===== config.mk =====
export PLATFORM = asap7
export DESIGN_NAME = anubis_sbox_sched
export DESIGN_NICKNAME = d
export VERILOG_FILES = /design/src/rtl/anubis_pkg.sv /design/src/rtl/Sbox.sv /design/src/rtl/anubis_sbox_sched.sv
export SDC_FILE = /design/constraint.sdc
export NUM_CORES = 1
export LEC_CHECK = 0
export BUFFER_PORTS_ARGS = -buffer_cell BUFx3_ASAP7_75t_R
export CAP_MARGIN = 20
export CORE_MARGIN = 3
export CORE_UTILIZATION = 52
export CORNER = BC
export DETAILED_ROUTE_END_ITERATION = 12
export GPL_TIMING_DRIVEN = 0
export PLACE_DENSITY = 0.78
export REMOVE_ABC_BUFFERS = 1
export SLEW_MARGIN = 20
export SYNTH_ARGS = -nofsm -noshare
export SYNTH_HDL_FRONTEND = slang
export SYNTH_HIERARCHICAL = 1
export SYNTH_MINIMUM_KEEP_SIZE = 0
export SYNTH_SLANG_ARGS = --single-unit

===== constraint.sdc =====
# times in ps, capacitances in fF
create_clock -name clk -period 240 [get_ports clk]
set_input_delay 12 -clock clk [delete_from_list [all_inputs] [get_ports clk]]
set_output_delay 12 -clock clk [all_outputs]
set_load 2 [all_outputs]

===== src/rtl/anubis_pkg.sv =====
// Shared definitions for the Anubis S-box scheduler: default job size,
// scheduler state encoding and requester (owner) encodings.
package anubis_pkg;

    // Bytes substituted per job (128-bit vector).
    localparam int NBYTES_DEFAULT = 16;

    // Scheduler state: waiting for a request, or streaming bytes through the S-box.
    typedef enum logic {
        IDLE = 1'b0,
        RUN  = 1'b1
    } state_t;

    // Requester encodings used for owner and last-grant tracking.
    localparam logic OWN_D = 1'b0;
    localparam logic OWN_K = 1'b1;

endpackage


===== src/rtl/Sbox.sv =====
// Combinational Anubis S-box (8-bit involution): o_out = S[i_in], S[S[x]] = x.
module Sbox (
    input  logic [7:0] i_in,
    output logic [7:0] o_out
);

    localparam logic [7:0] TBL [256] = '{
        8'ha7, 8'hd3, 8'he6, 8'h71, 8'hd0, 8'hac, 8'h4d, 8'h79, 8'h3a, 8'hc9, 8'h91, 8'hfc, 8'h1e, 8'h47, 8'h54, 8'hbd,
        8'h8c, 8'ha5, 8'h7a, 8'hfb, 8'h63, 8'hb8, 8'hdd, 8'hd4, 8'he5, 8'hb3, 8'hc5, 8'hbe, 8'ha9, 8'h88, 8'h0c, 8'ha2,
        8'h39, 8'hdf, 8'h29, 8'hda, 8'h2b, 8'ha8, 8'hcb, 8'h4c, 8'h4b, 8'h22, 8'haa, 8'h24, 8'h41, 8'h70, 8'ha6, 8'hf9,
        8'h5a, 8'he2, 8'hb0, 8'h36, 8'h7d, 8'he4, 8'h33, 8'hff, 8'h60, 8'h20, 8'h08, 8'h8b, 8'h5e, 8'hab, 8'h7f, 8'h78,
        8'h7c, 8'h2c, 8'h57, 8'hd2, 8'hdc, 8'h6d, 8'h7e, 8'h0d, 8'h53, 8'h94, 8'hc3, 8'h28, 8'h27, 8'h06, 8'h5f, 8'had,
        8'h67, 8'h5c, 8'h55, 8'h48, 8'h0e, 8'h52, 8'hea, 8'h42, 8'h5b, 8'h5d, 8'h30, 8'h58, 8'h51, 8'h59, 8'h3c, 8'h4e,
        8'h38, 8'h8a, 8'h72, 8'h14, 8'he7, 8'hc6, 8'hde, 8'h50, 8'h8e, 8'h92, 8'hd1, 8'h77, 8'h93, 8'h45, 8'h9a, 8'hce,
        8'h2d, 8'h03, 8'h62, 8'hb6, 8'hb9, 8'hbf, 8'h96, 8'h6b, 8'h3f, 8'h07, 8'h12, 8'hae, 8'h40, 8'h34, 8'h46, 8'h3e,
        8'hdb, 8'hcf, 8'hec, 8'hcc, 8'hc1, 8'ha1, 8'hc0, 8'hd6, 8'h1d, 8'hf4, 8'h61, 8'h3b, 8'h10, 8'hd8, 8'h68, 8'ha0,
        8'hb1, 8'h0a, 8'h69, 8'h6c, 8'h49, 8'hfa, 8'h76, 8'hc4, 8'h9e, 8'h9b, 8'h6e, 8'h99, 8'hc2, 8'hb7, 8'h98, 8'hbc,
        8'h8f, 8'h85, 8'h1f, 8'hb4, 8'hf8, 8'h11, 8'h2e, 8'h00, 8'h25, 8'h1c, 8'h2a, 8'h3d, 8'h05, 8'h4f, 8'h7b, 8'hb2,
        8'h32, 8'h90, 8'haf, 8'h19, 8'ha3, 8'hf7, 8'h73, 8'h9d, 8'h15, 8'h74, 8'hee, 8'hca, 8'h9f, 8'h0f, 8'h1b, 8'h75,
        8'h86, 8'h84, 8'h9c, 8'h4a, 8'h97, 8'h1a, 8'h65, 8'hf6, 8'hed, 8'h09, 8'hbb, 8'h26, 8'h83, 8'heb, 8'h6f, 8'h81,
        8'h04, 8'h6a, 8'h43, 8'h01, 8'h17, 8'he1, 8'h87, 8'hf5, 8'h8d, 8'he3, 8'h23, 8'h80, 8'h44, 8'h16, 8'h66, 8'h21,
        8'hfe, 8'hd5, 8'h31, 8'hd9, 8'h35, 8'h18, 8'h02, 8'h64, 8'hf2, 8'hf1, 8'h56, 8'hcd, 8'h82, 8'hc8, 8'hba, 8'hf0,
        8'hef, 8'he9, 8'he8, 8'hfd, 8'h89, 8'hd7, 8'hc7, 8'hb5, 8'ha4, 8'h2f, 8'h95, 8'h13, 8'h0b, 8'hf3, 8'he0, 8'h37
    };

    // Pure table lookup.
    always_comb begin
        o_out = TBL[i_in];
    end

endmodule


===== src/rtl/anubis_sbox_sched.sv =====
// Time-multiplexed scheduler sharing one Anubis S-box between the round
// datapath (D) and the key schedule (K). One byte is substituted per clock;
// a job of NBYTES bytes takes NBYTES cycles after its accept edge.
//
// Handshake: req_x is a level. In IDLE, the scheduler accepts on the first
// edge with any req high (ties go to the requester not granted last time),
// samples vec_in_x on that edge only, and pulses ack_x for one cycle. The
// requester must drop req_x within NBYTES cycles of ack_x, otherwise it is
// taken as a new job. done_x pulses for one cycle when out_x is updated;
// out of the other requester is never touched. The FSM state is visible
// on busy (high exactly while in RUN).
module anubis_sbox_sched
    import anubis_pkg::*;
#(
    parameter int NBYTES = NBYTES_DEFAULT,
    parameter int CW     = 4
) (
    input  logic                clk,
    input  logic                rst_n,
    input  logic                req_d,
    input  logic [8*NBYTES-1:0] vec_in_d,
    output logic                ack_d,
    output logic                done_d,
    output logic [8*NBYTES-1:0] out_d,
    input  logic                req_k,
    input  logic [8*NBYTES-1:0] vec_in_k,
    output logic                ack_k,
    output logic                done_k,
    output logic [8*NBYTES-1:0] out_k,
    output logic                busy,
    output logic                owner
);

    localparam int            W    = 8 * NBYTES;
    localparam logic [CW-1:0] LAST = CW'(NBYTES - 1);

    state_t        r_state;
    logic [CW-1:0] r_cnt;
    logic [W-1:0]  r_work;
    logic [W-1:0]  r_result;
    logic          r_last_grant;

    logic          w_any_req;
    logic          w_grant;
    logic [7:0]    w_sbox_out;
    logic [W-1:0]  w_result_next;

    // The single shared S-box always looks at the low byte of the work register.
    Sbox u_sbox (
        .i_in  (r_work[7:0]),
        .o_out (w_sbox_out)
    );

    // Arbitration and next result: a tie alternates away from the last grant;
    // each substituted byte enters at the top so byte i ends at byte i.
    always_comb begin
        w_any_req     = req_d | req_k;
        w_grant       = (req_d & req_k) ? ~r_last_grant : (req_k ? OWN_K : OWN_D);
        w_result_next = {w_sbox_out, r_result[W-1:8]};
    end

    // Scheduler FSM, byte shifter and per-requester result/pulse registers.
    always_ff @(posedge clk or negedge rst_n) begin
        if (!rst_n) begin
            r_state      <= IDLE;
            r_cnt        <= '0;
            r_work       <= '0;
            r_result     <= '0;
            r_last_grant <= OWN_K;
            owner        <= OWN_K;
            ack_d        <= 1'b0;
            ack_k        <= 1'b0;
            done_d       <= 1'b0;
            done_k       <= 1'b0;
            out_d        <= '0;
            out_k        <= '0;
            busy         <= 1'b0;
        end else begin
            ack_d  <= 1'b0;
            ack_k  <= 1'b0;
            done_d <= 1'b0;
            done_k <= 1'b0;
            case (r_state)
                IDLE: begin
                    if (w_any_req) begin
                        r_work       <= (w_grant == OWN_K) ? vec_in_k : vec_in_d;
                        owner        <= w_grant;
                        r_last_grant <= w_grant;
                        r_cnt        <= '0;
                        if (w_grant == OWN_K) begin
                            ack_k <= 1'b1;
                        end else begin
                            ack_d <= 1'b1;
                        end
                        r_state <= RUN;
                        busy    <= 1'b1;
                    end
                end
                RUN: begin
                    r_result <= w_result_next;
                    r_work   <= r_work >> 8;
                    r_cnt    <= r_cnt + 1'b1;
                    if (r_cnt == LAST) begin
                        if (owner == OWN_K) begin
                            out_k  <= w_result_next;
                            done_k <= 1'b1;
                        end else begin
                            out_d  <= w_result_next;
                            done_d <= 1'b1;
                        end
                        r_state <= IDLE;
                        busy    <= 1'b0;
                    end
                end
                default: begin
                    r_state <= IDLE;
                    busy    <= 1'b0;
                end
            endcase
        end
    end

endmodule


===== asap7_excerpts/config.mk =====
# From asap7/config.mk (excerpt)
# A value set with ?= is a default, which the design's own settings replace.
export DONT_USE_CELLS          = *x1p*_ASAP7* *xp*_ASAP7*
export DONT_USE_CELLS          += SDF* ICG*
export IO_PLACER_H             ?= M4
export IO_PLACER_V             ?= M5
export PLACE_DENSITY ?= 0.60
export MIN_ROUTING_LAYER       ?= M2
export MIN_CLK_ROUTING_LAYER   ?= M4
export MAX_ROUTING_LAYER       ?= M7

===== asap7_excerpts/tech.lef =====
# From asap7/lef/asap7_tech_1x_201209.lef (excerpt)
LAYER M1
  TYPE ROUTING ;
  DIRECTION VERTICAL ;
  PITCH 0.036 ;
  WIDTH 0.018 ;
END M1
LAYER M2
  TYPE ROUTING ;
  DIRECTION HORIZONTAL ;
  WIDTH 0.018 ;
  PITCH 0.045 0.036 ;
END M2
LAYER M3
  TYPE ROUTING ;
  DIRECTION VERTICAL ;
  PITCH 0.036 ;
  WIDTH 0.018 ;
END M3
LAYER M4
  TYPE ROUTING ;
  DIRECTION HORIZONTAL ;
  PITCH 0.048 ;
  WIDTH 0.024 ;
END M4
LAYER M5
  TYPE ROUTING ;
  DIRECTION VERTICAL ;
  PITCH 0.048 ;
  WIDTH 0.024 ;
END M5
LAYER M6
  TYPE ROUTING ;
  DIRECTION HORIZONTAL ;
  PITCH 0.064 ;
  WIDTH 0.032 ;
END M6
LAYER M7
  TYPE ROUTING ;
  DIRECTION VERTICAL ;
  PITCH 0.064 ;
  WIDTH 0.032 ;
  TYPE ROUTING ;
  DIRECTION VERTICAL ;
END M7
# From asap7/lef/asap7sc7p5t_28_R_1x_220121a.lef (excerpt)
SITE asap7sc7p5t
  CLASS CORE ;
  SIZE 0.054 BY 0.270 ;
END asap7sc7p5t

===== asap7_excerpts/setRC.tcl =====
# From asap7/setRC.tcl (excerpt)
# Resistance in kohm and capacitance in fF, per um of wire. Final timing uses extracted values instead.
set_layer_rc -layer M2 -resistance 4.62311E-02 -capacitance 1.84542E-01
set_layer_rc -layer M3 -resistance 3.63251E-02 -capacitance 1.53955E-01
set_layer_rc -layer M4 -resistance 2.03083E-02 -capacitance 1.89434E-01
set_layer_rc -layer M5 -resistance 1.93005E-02 -capacitance 1.71593E-01
set_layer_rc -layer M6 -resistance 1.18619E-02 -capacitance 1.76146E-01
set_layer_rc -layer M7 -resistance 1.25311E-02 -capacitance 1.47030E-01
set_wire_rc -signal -resistance 3.23151E-02 -capacitance 1.73323E-01
set_wire_rc -clock -resistance 5.13971E-02 -capacitance 1.44549E-01

===== asap7_excerpts/cells.lib =====
/* Parts of the Liberty data used for synthesis and timing (excerpt, values as in the source). It
   holds, for a selection of cell families, the type with the most total area after synthesis (run
   1). Some cells of the worst setup path after synthesis (run 1) are included. Delay tables are
   given for some arcs of that path, cut to the rows and columns near its slews and loads. Where
   several tables fit an arc's edges, the slowest sets its delay; tables that set no delay on this
   path are left out. Units and nominal conditions, the same in each file, are given once. Other
   cells, attributes and tables are omitted. */
/* asap7/lib/NLDM/asap7sc7p5t_AO_RVT_FF_nldm_211120.lib.gz */
library (asap7sc7p5t_AO_RVT_FF_nldm_211120) {
  delay_model : table_lookup;
  capacitive_load_unit (1,ff);
  leakage_power_unit : "1pW";
  time_unit : "1ps";
  voltage_unit : "1V";
  input_threshold_pct_fall : 50;
  input_threshold_pct_rise : 50;
  nom_temperature : 0;
  nom_voltage : 0.77;
  output_threshold_pct_fall : 50;
  output_threshold_pct_rise : 50;
  slew_lower_threshold_pct_fall : 10;
  slew_lower_threshold_pct_rise : 10;
  slew_upper_threshold_pct_fall : 90;
  slew_upper_threshold_pct_rise : 90;
  operating_conditions (PVT_0P77V_0C) {
    process : 1;
    temperature : 0;
    voltage : 0.77;
  }
  lu_table_template (delay_template_7x7_x1) {
    variable_1 : input_net_transition;
    variable_2 : total_output_net_capacitance;
  }
  cell (AO21x1_ASAP7_75t_R) {
    area : 0.08748;
    leakage_power () {
      value : 82.0151;
    }
    pin (Y) {
      direction : output;
      function : "(A1 * A2) + (B)";
      max_capacitance : 46.08;
      timing () {
        related_pin : "B";
        timing_sense : positive_unate;
        timing_type : combinational;
        when : "(!A1 * A2)";
        cell_fall (delay_template_7x7_x1) {
          index_1 ("5, 10");
          index_2 ("0.72, 1.44");
          values ( \
            "14.9859, 17.1689", \
            "16.1007, 18.2854" \
          );
        }
      }
    }
    pin (A1) {
      direction : input;
      capacitance : 0.620008;
    }
    pin (A2) {
      direction : input;
      capacitance : 0.634173;
    }
    pin (B) {
      direction : input;
      capacitance : 0.634463;
    }
  }
}
/* asap7/lib/NLDM/asap7sc7p5t_INVBUF_RVT_FF_nldm_220122.lib.gz */
library (asap7sc7p5t_INVBUF_RVT_FF_nldm_211120) {
  lu_table_template (delay_template_7x7_x1) {
    variable_1 : input_net_transition;
    variable_2 : total_output_net_capacitance;
  }
  cell (BUFx4f_ASAP7_75t_R) {
    area : 0.11664;
    pin (Y) {
      direction : output;
      function : "A";
      max_capacitance : 184.32;
      timing () {
        related_pin : "A";
        timing_sense : positive_unate;
        timing_type : combinational;
        cell_fall (delay_template_7x7_x1) {
          index_1 ("10, 20");
          index_2 ("5.76, 11.52");
          values ( \
            "16.6978, 20.4654", \
            "19.7144, 23.497" \
          );
        }
      }
    }
    pin (A) {
      direction : input;
      capacitance : 1.08995;
    }
  }
  cell (INVx1_ASAP7_75t_R) {
    area : 0.04374;
    pin (Y) {
      direction : output;
      function : "!A";
      max_capacitance : 46.08;
      timing () {
        related_pin : "A";
        timing_sense : negative_unate;
        timing_type : combinational;
        cell_fall (delay_template_7x7_x1) {
          index_1 ("5, 10, 20, 40");
          index_2 ("1.44, 2.88, 5.76");
          values ( \
            "6.37879, 9.72935, 16.3992", \
            "7.93671, 11.3697, 17.9746", \
            "10.1602, 14.3589, 21.2492", \
            "13.0167, 18.6943, 27.2499" \
          );
        }
      }
    }
    pin (A) {
      direction : input;
      capacitance : 0.683716;
    }
  }
}
/* asap7/lib/NLDM/asap7sc7p5t_OA_RVT_FF_nldm_211120.lib.gz */
library (asap7sc7p5t_OA_RVT_FF_nldm_211120) {
  lu_table_template (delay_template_7x7_x1) {
    variable_1 : input_net_transition;
    variable_2 : total_output_net_capacitance;
  }
  cell (OA21x2_ASAP7_75t_R) {
    area : 0.10206;
    leakage_power () {
      value : 118.393;
    }
    pin (Y) {
      direction : output;
      function : "(A1 * B) + (A2 * B)";
      max_capacitance : 92.16;
      timing () {
        related_pin : "A1";
        timing_sense : positive_unate;
        timing_type : combinational;
        cell_fall (delay_template_7x7_x1) {
          index_1 ("5, 10, 20, 40");
          index_2 ("1.44, 2.88");
          values ( \
            "16.9888, 19.4744", \
            "18.0556, 20.5361", \
            "20.2547, 22.7275", \
            "23.7309, 26.284" \
          );
        }
      }
    }
    pin (A1) {
      direction : input;
      capacitance : 0.618357;
    }
    pin (A2) {
      direction : input;
      capacitance : 0.64849;
    }
    pin (B) {
      direction : input;
      capacitance : 0.636321;
    }
  }
}
/* asap7/lib/NLDM/asap7sc7p5t_SIMPLE_RVT_FF_nldm_211120.lib.gz */
library (asap7sc7p5t_SIMPLE_RVT_FF_nldm_250407) {
  lu_table_template (delay_template_7x7) {
    variable_1 : input_net_transition;
    variable_2 : total_output_net_capacitance;
  }
  cell (AND2x4_ASAP7_75t_R) {
    area : 0.1458;
    pin (Y) {
      direction : output;
      function : "(A * B)";
      max_capacitance : 184.32;
      timing () {
        related_pin : "A";
        timing_sense : positive_unate;
        timing_type : combinational;
        cell_fall (delay_template_7x7) {
          index_1 ("10, 20, 40");
          index_2 ("2.88, 5.76, 11.52, 23.04");
          values ( \
            "15.9704, 18.202, 22.021, 29.0008", \
            "19.2737, 21.5035, 25.3264, 32.3034", \
            "24.3851, 26.717, 30.6194, 37.6596" \
          );
        }
      }
    }
    pin (A) {
      direction : input;
      capacitance : 1.12829;
    }
    pin (B) {
      direction : input;
      capacitance : 1.0873;
    }
  }
  cell (OR5x1_ASAP7_75t_R) {
    area : 0.11664;
    pin (Y) {
      direction : output;
      function : "(A) + (B) + (C) + (D) + (E)";
      max_capacitance : 46.08;
      timing () {
        related_pin : "D";
        timing_sense : positive_unate;
        timing_type : combinational;
        cell_fall (delay_template_7x7) {
          index_1 ("5, 10");
          index_2 ("0.72, 1.44");
          values ( \
            "31.0154, 34.1902", \
            "31.9488, 35.1254" \
          );
        }
      }
    }
    pin (A) {
      direction : input;
      capacitance : 0.56734;
    }
    pin (B) {
      direction : input;
      capacitance : 0.522478;
    }
    pin (C) {
      direction : input;
      capacitance : 0.520474;
    }
    pin (D) {
      direction : input;
      capacitance : 0.52088;
    }
    pin (E) {
      direction : input;
      capacitance : 0.561649;
    }
  }
}
/* asap7/lib/NLDM/asap7sc7p5t_SEQ_RVT_FF_nldm_220123.lib */
library (asap7sc7p5t_SEQ_RVT_FF_nldm_220123) {
  lu_table_template (delay_template_7x7) {
    variable_1 : input_net_transition;
    variable_2 : total_output_net_capacitance;
  }
  cell (DFFASRHQNx1_ASAP7_75t_R) {
    area : 0.37908;
    leakage_power () {
      value : 190.671;
    }
    pin (QN) {
      direction : output;
      function : "IQN";
      max_capacitance : 46.08;
      timing () {
        related_pin : "CLK";
        timing_sense : non_unate;
        timing_type : rising_edge;
        cell_rise (delay_template_7x7) {
          index_1 ("5, 10");
          index_2 ("0.72, 1.44");
          values ( \
            "36.9439, 40.4758", \
            "38.459, 42.001" \
          );
        }
      }
    }
    pin (CLK) {
      direction : input;
      capacitance : 0.503152;
    }
    pin (D) {
      direction : input;
      capacitance : 0.623429;
    }
    pin (RESETN) {
      direction : input;
      capacitance : 0.802909;
    }
    pin (SETN) {
      direction : input;
      capacitance : 1.16446;
    }
    ff (IQN,IQNN) {
      clear : "!SETN";
      clocked_on : "CLK";
      next_state : "!D";
      preset : "!RESETN";
    }
  }
}

# --- The excerpt's cells in the synthesized netlist (run 1) ---
synth_cells_by_type:
  columns: ["cell_type", "n", "area_um2"]
  rows:
  - ["DFFASRHQNx1", 515, 195.226]
  - ["OA21x2", 449, 45.825]
  - ["AO21x1", 341, 29.831]
  - ["INVx1", 332, 14.522]
  - ["OR5x1", 3, 0.350]
  - ["AND2x4", 2, 0.292]
  - ["BUFx4f", 2, 0.233]
  - ["types not in the excerpt (36)", 1303, 126.525]
  - ["all cells", 2947, 412.804]

# --- Cell delays on the worst setup path before layout (run 1) ---
# Ideal clock, no wire load.
synth_path_start:
  kind: "reg-to-reg"
  launch_clock_arrival_ps: 0.0
synth_arcs:
  columns: ["cell_type", "arc", "edge_in_out", "input_slew_ps", "fanout", "load_cap_fF", "arc_delay_ps"]
  rows:
  - ["DFFASRHQNx1", "CLK->QN", "rise->rise", 0.0, 2, 1.30, 38.3]
  - ["INVx1", "A->Y", "rise->fall", 17.5, 4, 3.04, 14.0]
  - ["BUFx4f", "A->Y", "fall->fall", 18.4, 10, 9.26, 21.5]
  - ["AND2x4", "A->Y", "fall->fall", 15.0, 10, 6.71, 20.5]
  - ["OA21x2", "A1->Y", "fall->fall", 11.8, 1, 0.52, 16.9]
  - ["OR5x1", "D->Y", "fall->fall", 5.9, 1, 0.43, 29.9]
  - ["OA211x2", "B->Y", "fall->fall", 9.7, 1, 0.61, 25.4]
  - ["OR4x1", "B->Y", "fall->fall", 9.2, 1, 0.44, 23.4]
  - ["OA211x2", "C->Y", "fall->fall", 8.4, 3, 1.74, 28.8]
  - ["AND2x2", "A->Y", "fall->fall", 12.0, 1, 0.63, 15.9]
  - ["AO21x1", "B->Y", "fall->fall", 5.4, 1, 0.62, 14.8]
synth_path_end:
  t_arrival_ps: 249.4
  t_required_ps: 234.6
  slack_ps: -14.7

==> impl_metrics.py, run 1 <==
metrics = {
    "outcome": {
        "status": "finished, violations left",
        "violations": "negative hold slack, negative setup slack",
    },
    "routing": {
        "drt_iter0_drc": 1565,
        "m4_length_um": 3300,
        "top_layer_used": "M7",
        "wl_m2_um": 4160,
        "wl_per_cell_um": 3.45,
        "detail-route-antenna-nets": 0,
        "num_vias": 44500,
        "drc_errors": 0,
        "wl_um": 18900,
        "firstDrtPassIters": 5,
        "viasPerCell": 8.14,
        "wl_m3_um": 8790,
    },
    "placement": {
        "place_congestion": 0.610,
        "port_buffers": 521,
        "dp_hpwl_um": 8520,
    },
    "final_layout": {
        "area_delta_synth_final_pct": 50.7,
        "final_nets": 5450,
        "antenna_cells": 0,
        "drive_gt1_share_pct": 54.4,
        "n_fill_cell": 2813,
        "layout_commonest_cell": "BUFx2",
        "most-common-layout-cells": "BUFx2, BUFx3, DFFASRHQNx1, TIEHIx1, OA21x2",
    },
    "synthesis": {
        "async_reset_ff_share_pct": 100,
        "synthesis.area_um2": 413,
        "synth_flop_cell": "DFFASRHQNx1",
        "synth_cell_types": 43,
        "syn_inst": 2947,
        "synth_seq_cells": 515,
        "syn_avg_cell_area_um2": 0.140,
        "seq_area_frac_synth_pct": 47.3,
        "yosysWarnings": 33,
    },
    "clock_tree": {
        "numCtsBuffers": 28,
        "cts_tree": "built",
        "htreeDepth": 1,
        "cts_sinks": 515,
        "clk_pin_slew_worst_paths_ps": 23,
        "clock-root-buffer": "BUFx8",
        "clock_path_buffers": 3,
        "clk_latency_ps": 85,
    },
    "critical_path": {
        "startpoint_type": "flip-flop",
        "crit_fanout": 13,
        "cp_data_arrival_time_ps": 382,
        "end_kind": "flip-flop",
        "reg2reg_from": "r_work[0]$_DFFE_PN0P_",
        "r2r_cells": 10,
        "rr_endpoint": "out_k[123]$_DFFE_PN0P_",
        "required_ps": 315,
        "reg2reg_slack_ps": -66,
        "path_class": "flip-flop to flip-flop",
    },
    "timing": {
        "fin_crit_sh_pct": 128,
        "max_freq_mhz": 3260,
        "slew_viol_final": 0,
        "worst_slew_pin_slew_ps": 274,
        "max_slew_margin_pct": 14.5,
        "rsz0062_at_grt": "yes",
        "fin_skew_ps": 12.2,
        "finalCriticalPeriod_ps": 306,
        "setup_ws_ps": -66.5,
        "setup_viol": 168,
        "finalHoldViolations": 1,
        "tns_ps": -3113,
        "holdWs_ps": -0.893,
    },
    "global_route": {
        "grt_use_total_pct": 15.6,
        "grt_first_pass_wirelength_um": 22400,
        "grt_max_degree": 117,
        "grt_pass1_vias": 35700,
        "grt-ovfl-total": 0,
    },
    "die": {
        "dieHeight_um": 34.2,
        "io_pins": 522,
        "start_util_pct": 52.8,
        "core_um2": 782,
        "die_w_um": 34.2,
        "die-area_um2": 1170,
        "rows": 103,
    },
    "min_path": {
        "min_from": "vec_in_k[15]",
        "min_path_type": "input port to flip-flop",
        "holdPathStages": 6,
        "min_to": "r_work[15]$_DFFE_PN0P_",
    },
    "pwr": {
        "p_total_mw": 20.9,
        "power-per-cell-area_nw_per_um2": 33700,
        "ir_worst_vdd_mv": 16.6,
        "p_leak_nw": 375,
    },
    "run": {
        "drv_cap": 0,
    },
}
## area by class of cell
class                      instances  area (µm²)  area share (%)
sequential                       515         195            31.4
multi-input combinational       1850         186            29.9
timing repair buffer            1932         181            29.1
tie                              515        22.5            3.62
inverter                         335        16.5            2.65
clock buffer                      40        10.4            1.67
tap                              258        7.52            1.21
clock inverter                    11        1.91           0.307
timing repair inverter            13        1.18           0.190
## cells by family (layout without fill, tap and decap cells)
kind of cell             after synthesis  count (layout)  synth area share [%]
XOR/XNOR                               9               9                 0.350
other                                  1             515                0.0106
adder cells (fa/ha/maj)                5               5                 0.159
buffers and inverters                583            2331                  8.61
flip-flops                           515             515                  47.3
AND/OR/NAND/NOR                      711             713                  15.3
AO/OA/AOI/OAI                       1123            1123                  28.3
## worst max-delay path by stage
stage | cells after the start | slack (ps) | to | start
2_1_floorplan | 4 | -2295 | r_work[0]$_DFFE_PN0P_ | r_state$_DFF_PN0_
3_3_place_gp | 4 | -3450 | r_work[74]$_DFFE_PN0P_ | r_state$_DFF_PN0_
3_5_place_dp | 9 | -189 | out_d[127]$_DFFE_PN0P_ | r_work[5]$_DFFE_PN0P_
4_1_cts | 11 | -41 | out_k[123]$_DFFE_PN0P_ | r_work[4]$_DFFE_PN0P_
5_1_grt | 12 | -62 | out_k[123]$_DFFE_PN0P_ | r_work[4]$_DFFE_PN0P_
6_report | 10 | -66 | out_k[123]$_DFFE_PN0P_ | r_work[0]$_DFFE_PN0P_
## synthesized netlist by cell type (2+ instances only)
master       count  share of area (%)
INVx1          332                3.5
OR4x1           15               0.37
DFFASRHQNx1    515                 47
BUFx6f          28               0.99
AND3x1          36               0.76
AO221x1         37                1.3
AO22x1           4               0.13
BUFx3           32               0.68
XNOR2x2          6               0.23
OA211x2         32               0.90
OAI22x1          5               0.18
AOI22x1          3               0.11
NAND2x1        233                4.9
MAJx2            5               0.16
INVx2            3              0.042
AND2x2         255                5.4
XOR2x2           3               0.12
AND4x1           9               0.22
AOI21x1         84                2.4
AND2x4           2              0.071
AND5x1           3              0.085
BUFx4f           2              0.057
OA21x2         449                 11
AO32x1          16               0.45
BUFx2          185                3.3
OAI21x1        137                3.9
AO21x1         341                7.2
AOI211x1         2              0.085
NAND3x1          3               0.12
NOR2x1          17               0.36
AOI221x1         4               0.20
OR2x2           17               0.36
OR3x1          118                2.5
OR5x1            3              0.085
OA22x2           3               0.11
## power by group
part / internal [mW] / switching (mW) / total [mW]
combinational: 6.15 / 5.81 / 12.0
clock: 1.27 / 1.27 / 2.54
sequential: 5.34 / 1.11 / 6.45
## registers in the layout, summed over array words and instances, names as in the netlist, 4 cells and up
name / flops
out_d: 128
out_k: 128
r_work: 128
r_result: 120
r_cnt: 4
## per-stage QoR
step	cell area [µm²]	std cells	utilization, %	worst slack (ps)
finish	622	5469	79.5	-66.5
CTS	587	5113	75.1	-41.3
global placement	468	3992	59.8	-3450
floorplan	414	3213	-	-2295
global route	622	5469	79.5	-61.8
detailed placement	487	4064	62.2	-189
## repair_timing
item                                   CTS  global route
hold buffers                           854           254
cloned                                  60            36
pin swaps                               33            40
setup buffers                           92            77
endpoints found under the hold margin  467           125
setup endpoints to repair              470           415
## worst max-delay path, stage by stage (launching register included)
cell and delay (ps):
DFFASRHQNx1 56, INVx4 17, BUFx16f 20, NOR2x2 15
AO221x1 26, OA31x2 21, OA211x2 22, OR4x1 29
OA211x2 33, AND2x2 20, AO21x1 19
## per-layer routing
metal / global-route usage [%] / vias to the layer above
M1: - / 13800
M2: 29.2 / 22300
M3: 32.7 / 6439
M4: 6.23 / 1833
M5: 8.08 / 145
M6: 0.209 / 68
M7: 0.259 / -
Power figures use the tool's default switching activity.
==> inputs of run 2 (changes only) <==
Settings changed: ABC_AREA set to 1, CORE_UTILIZATION 52 to 53, PLACE_DENSITY 0.78 to 0.79.
==> impl_metrics.py, run 2 <==
metrics = {
    "outcome": {
        "status": "finished, violations left",
        "violations": "negative hold slack, negative setup slack",
    },
    "global_route": {
        "grt_max_degree": 124,
        "grt_first_pass_wirelength_um": 25300,
        "grt-ovfl-total": 0,
        "grt_pass1_vias": 39100,
        "grt_use_total_pct": 16.2,
    },
    "placement": {
        "dp_hpwl_um": 9690,
        "place_congestion": 0.611,
        "place_inst": 4581,
        "port_buffers": 521,
    },
    "min_path": {
        "min_path_type": "input port to flip-flop",
        "holdPathStages": 7,
        "min_to": "r_work[62]$_DFFE_PN0P_",
        "min_from": "vec_in_d[62]",
    },
    "die": {
        "dieHeight_um": 35.8,
        "core_um2": 874,
        "die-area_um2": 1280,
        "start_util_pct": 53.7,
        "die_w_um": 35.8,
        "io_pins": 522,
        "rows": 109,
    },
    "critical_path": {
        "required_ps": 303,
        "end_kind": "flip-flop",
        "crit_fanout": 9,
        "rr_endpoint": "out_d[122]$_DFFE_PN0P_",
        "startpoint_type": "flip-flop",
        "cp_data_arrival_time_ps": 361,
        "reg2reg_from": "r_work[2]$_DFFE_PN0P_",
        "reg2reg_slack_ps": -58,
        "path_class": "flip-flop to flip-flop",
        "r2r_cells": 14,
    },
    "routing": {
        "num_vias": 49800,
        "firstDrtPassIters": 7,
        "wl_um": 22700,
        "top_layer_used": "M7",
        "drc_errors": 0,
        "wl_per_cell_um": 3.67,
        "detail-route-antenna-nets": 0,
        "drt_iter0_drc": 1613,
        "wl_m3_um": 9900,
        "viasPerCell": 8.05,
        "wl_m2_um": 4970,
        "m4_length_um": 4070,
    },
    "pwr": {
        "power-per-cell-area_nw_per_um2": 36200,
        "p_leak_nw": 372,
        "ir_worst_vdd_mv": 13.3,
    },
    "synthesis": {
        "synth.largest_area_cell": "DFFASRHQNx1",
        "synth.most_common_cell": "NOR2x1",
        "synth_top_cells_by_area": "DFFASRHQNx1, NOR2x1, AOI21x1",
        "synth_common_cells": "NOR2x1, DFFASRHQNx1, INVx1",
        "seq_area_frac_synth_pct": 41.6,
        "synth_top_area_share_pct": 41.6,
        "synth_cell_types": 33,
        "synthesis.area_um2": 470,
        "syn_avg_cell_area_um2": 0.138,
        "syn_inst": 3407,
        "synth_flop_cell": "DFFASRHQNx1",
        "yosysWarnings": 33,
        "async_reset_ff_share_pct": 100,
        "synth_seq_cells": 515,
    },
    "timing": {
        "fin_crit_sh_pct": 124,
        "holdWs_ps": -2.03,
        "finalHoldViolations": 1,
        "finalCriticalPeriod_ps": 298,
        "max_freq_mhz": 3350,
        "max_slew_margin_pct": 18.5,
        "setup_ws_ps": -58.4,
        "rsz0062_at_grt": "yes",
        "worst_slew_pin_slew_ps": 261,
        "setup_viol": 139,
        "tns_ps": -1612,
        "fin_skew_ps": 13.4,
        "slew_viol_final": 0,
    },
    "clock_tree": {
        "htreeDepth": 1,
        "clock-root-buffer": "BUFx8",
        "cts_tree": "built",
        "cts_sinks": 515,
        "clock_path_buffers": 3,
        "numCtsBuffers": 27,
        "clk_latency_ps": 87,
        "clk_pin_slew_worst_paths_ps": 19,
    },
    "final_layout": {
        "area_delta_synth_final_pct": 48.0,
        "most-common-layout-cells": "BUFx2, BUFx3, NOR2x1, DFFASRHQNx1, TIEHIx1",
        "drive_gt1_share_pct": 41.6,
        "layout_commonest_cell": "BUFx2",
        "antenna_cells": 0,
        "final_cells": 6187,
        "final_nets": 6153,
        "top_regs": "out_d: 128 flops, out_k: 128 flops, r_work: 128 flops",
    },
    "run": {
        "drv_cap": 0,
    },
}
## run 2: worst max-delay path, cell delays in order (launching register included)
cell and delay (ps):
DFFASRHQNx1 54, INVx3 17, BUFx6f 21, INVx8 13
NAND2x2 17, NAND2x2 16, NOR2x1 18, NAND2x1 10
NAND2x1 14, AOI21x1 9, AOI21x1 12, NAND2x1 16
NAND2x2 20, NOR3x1 13, NOR2x1 10
## run 2: logic make-up after synthesis
kind of cell / Yosys count / share of synthesized area, %
AOI/OAI and AO/OA: 1002 / 23.6
xor gates and xnor gates: 5 / 0.171
buffers and inverters: 744 / 8.96
DFF: 515 / 41.6
other: 1 / 0.00931
and+or+nand+nor: 1140 / 25.7
## run 2: worst max-delay path by stage
| stage | start | endpoint | cells after the start |
|---|---|---|---|
| global placement | r_last_grant$_DFFE_PN1P_ | r_work[45]$_DFFE_PN0P_ | 4 |
| detailed placement | r_work[6]$_DFFE_PN0P_ | out_k[123]$_DFFE_PN0P_ | 9 |
| CTS | r_work[3]$_DFFE_PN0P_ | out_d[122]$_DFFE_PN0P_ | 13 |
| global route | r_work[2]$_DFFE_PN0P_ | out_d[122]$_DFFE_PN0P_ | 14 |
| finish | r_work[2]$_DFFE_PN0P_ | out_d[122]$_DFFE_PN0P_ | 14 |
| floorplan | r_last_grant$_DFFE_PN1P_ | r_last_grant$_DFFE_PN1P_ | 4 |
## run 2: timing repair
action	4_1_cts	5_1_grt
endpoints found under the hold margin	421	127
setup buffers	115	60
pin swaps	70	34
hold buffers	954	401
setup endpoints to repair	402	343
gates cloned	24	20
## run 2: per-layer routing
metal / up-vias / global-route usage [%]
M7: - / 0.996
M6: 140 / 0.143
M5: 283 / 9.06
M4: 2473 / 7.91
M3: 7019 / 32.2
M2: 24600 / 29.9
M1: 15200 / -
## run 2: power by group
| group | total, mW | switching [mW] | internal [mW] |
|---|---|---|---|
| Clock | 2.54 | 1.26 | 1.28 |
| Combinational | 16.4 | 9.85 | 6.51 |
| Sequential | 6.30 | 0.835 | 5.46 |
## run 2: layout make-up
type | count | area, µm²
Tie cell | 515 | 22.5
Clock buffer | 40 | 10.6
Fill cell | 3076 | 179
Inverter | 490 | 23.6
Tap cell | 273 | 7.96
Timing Repair Buffer | 2188 | 198
Multi-Input combinational cell | 2148 | 236
Timing Repair inverter | 8 | 0.700
Clock inverter | 10 | 1.41
Sequential cell | 515 | 195
## run 2: metrics by stage
step	util (%)	setup WS [ps]	area, µm²	hold slack (ps)	total power, mW
3_5_place_dp	63.7	-182	557	20.1	20.1
4_1_cts	75.2	-23.5	658	-39.2	23.8
5_1_grt	79.5	-56.4	695	-5.21	25.6
3_3_place_gp	60.1	-4254	525	26.4	18.7
2_1_floorplan	-	-3124	472	-13.8	15.5
6_report	79.5	-58.4	695	-2.03	25.2
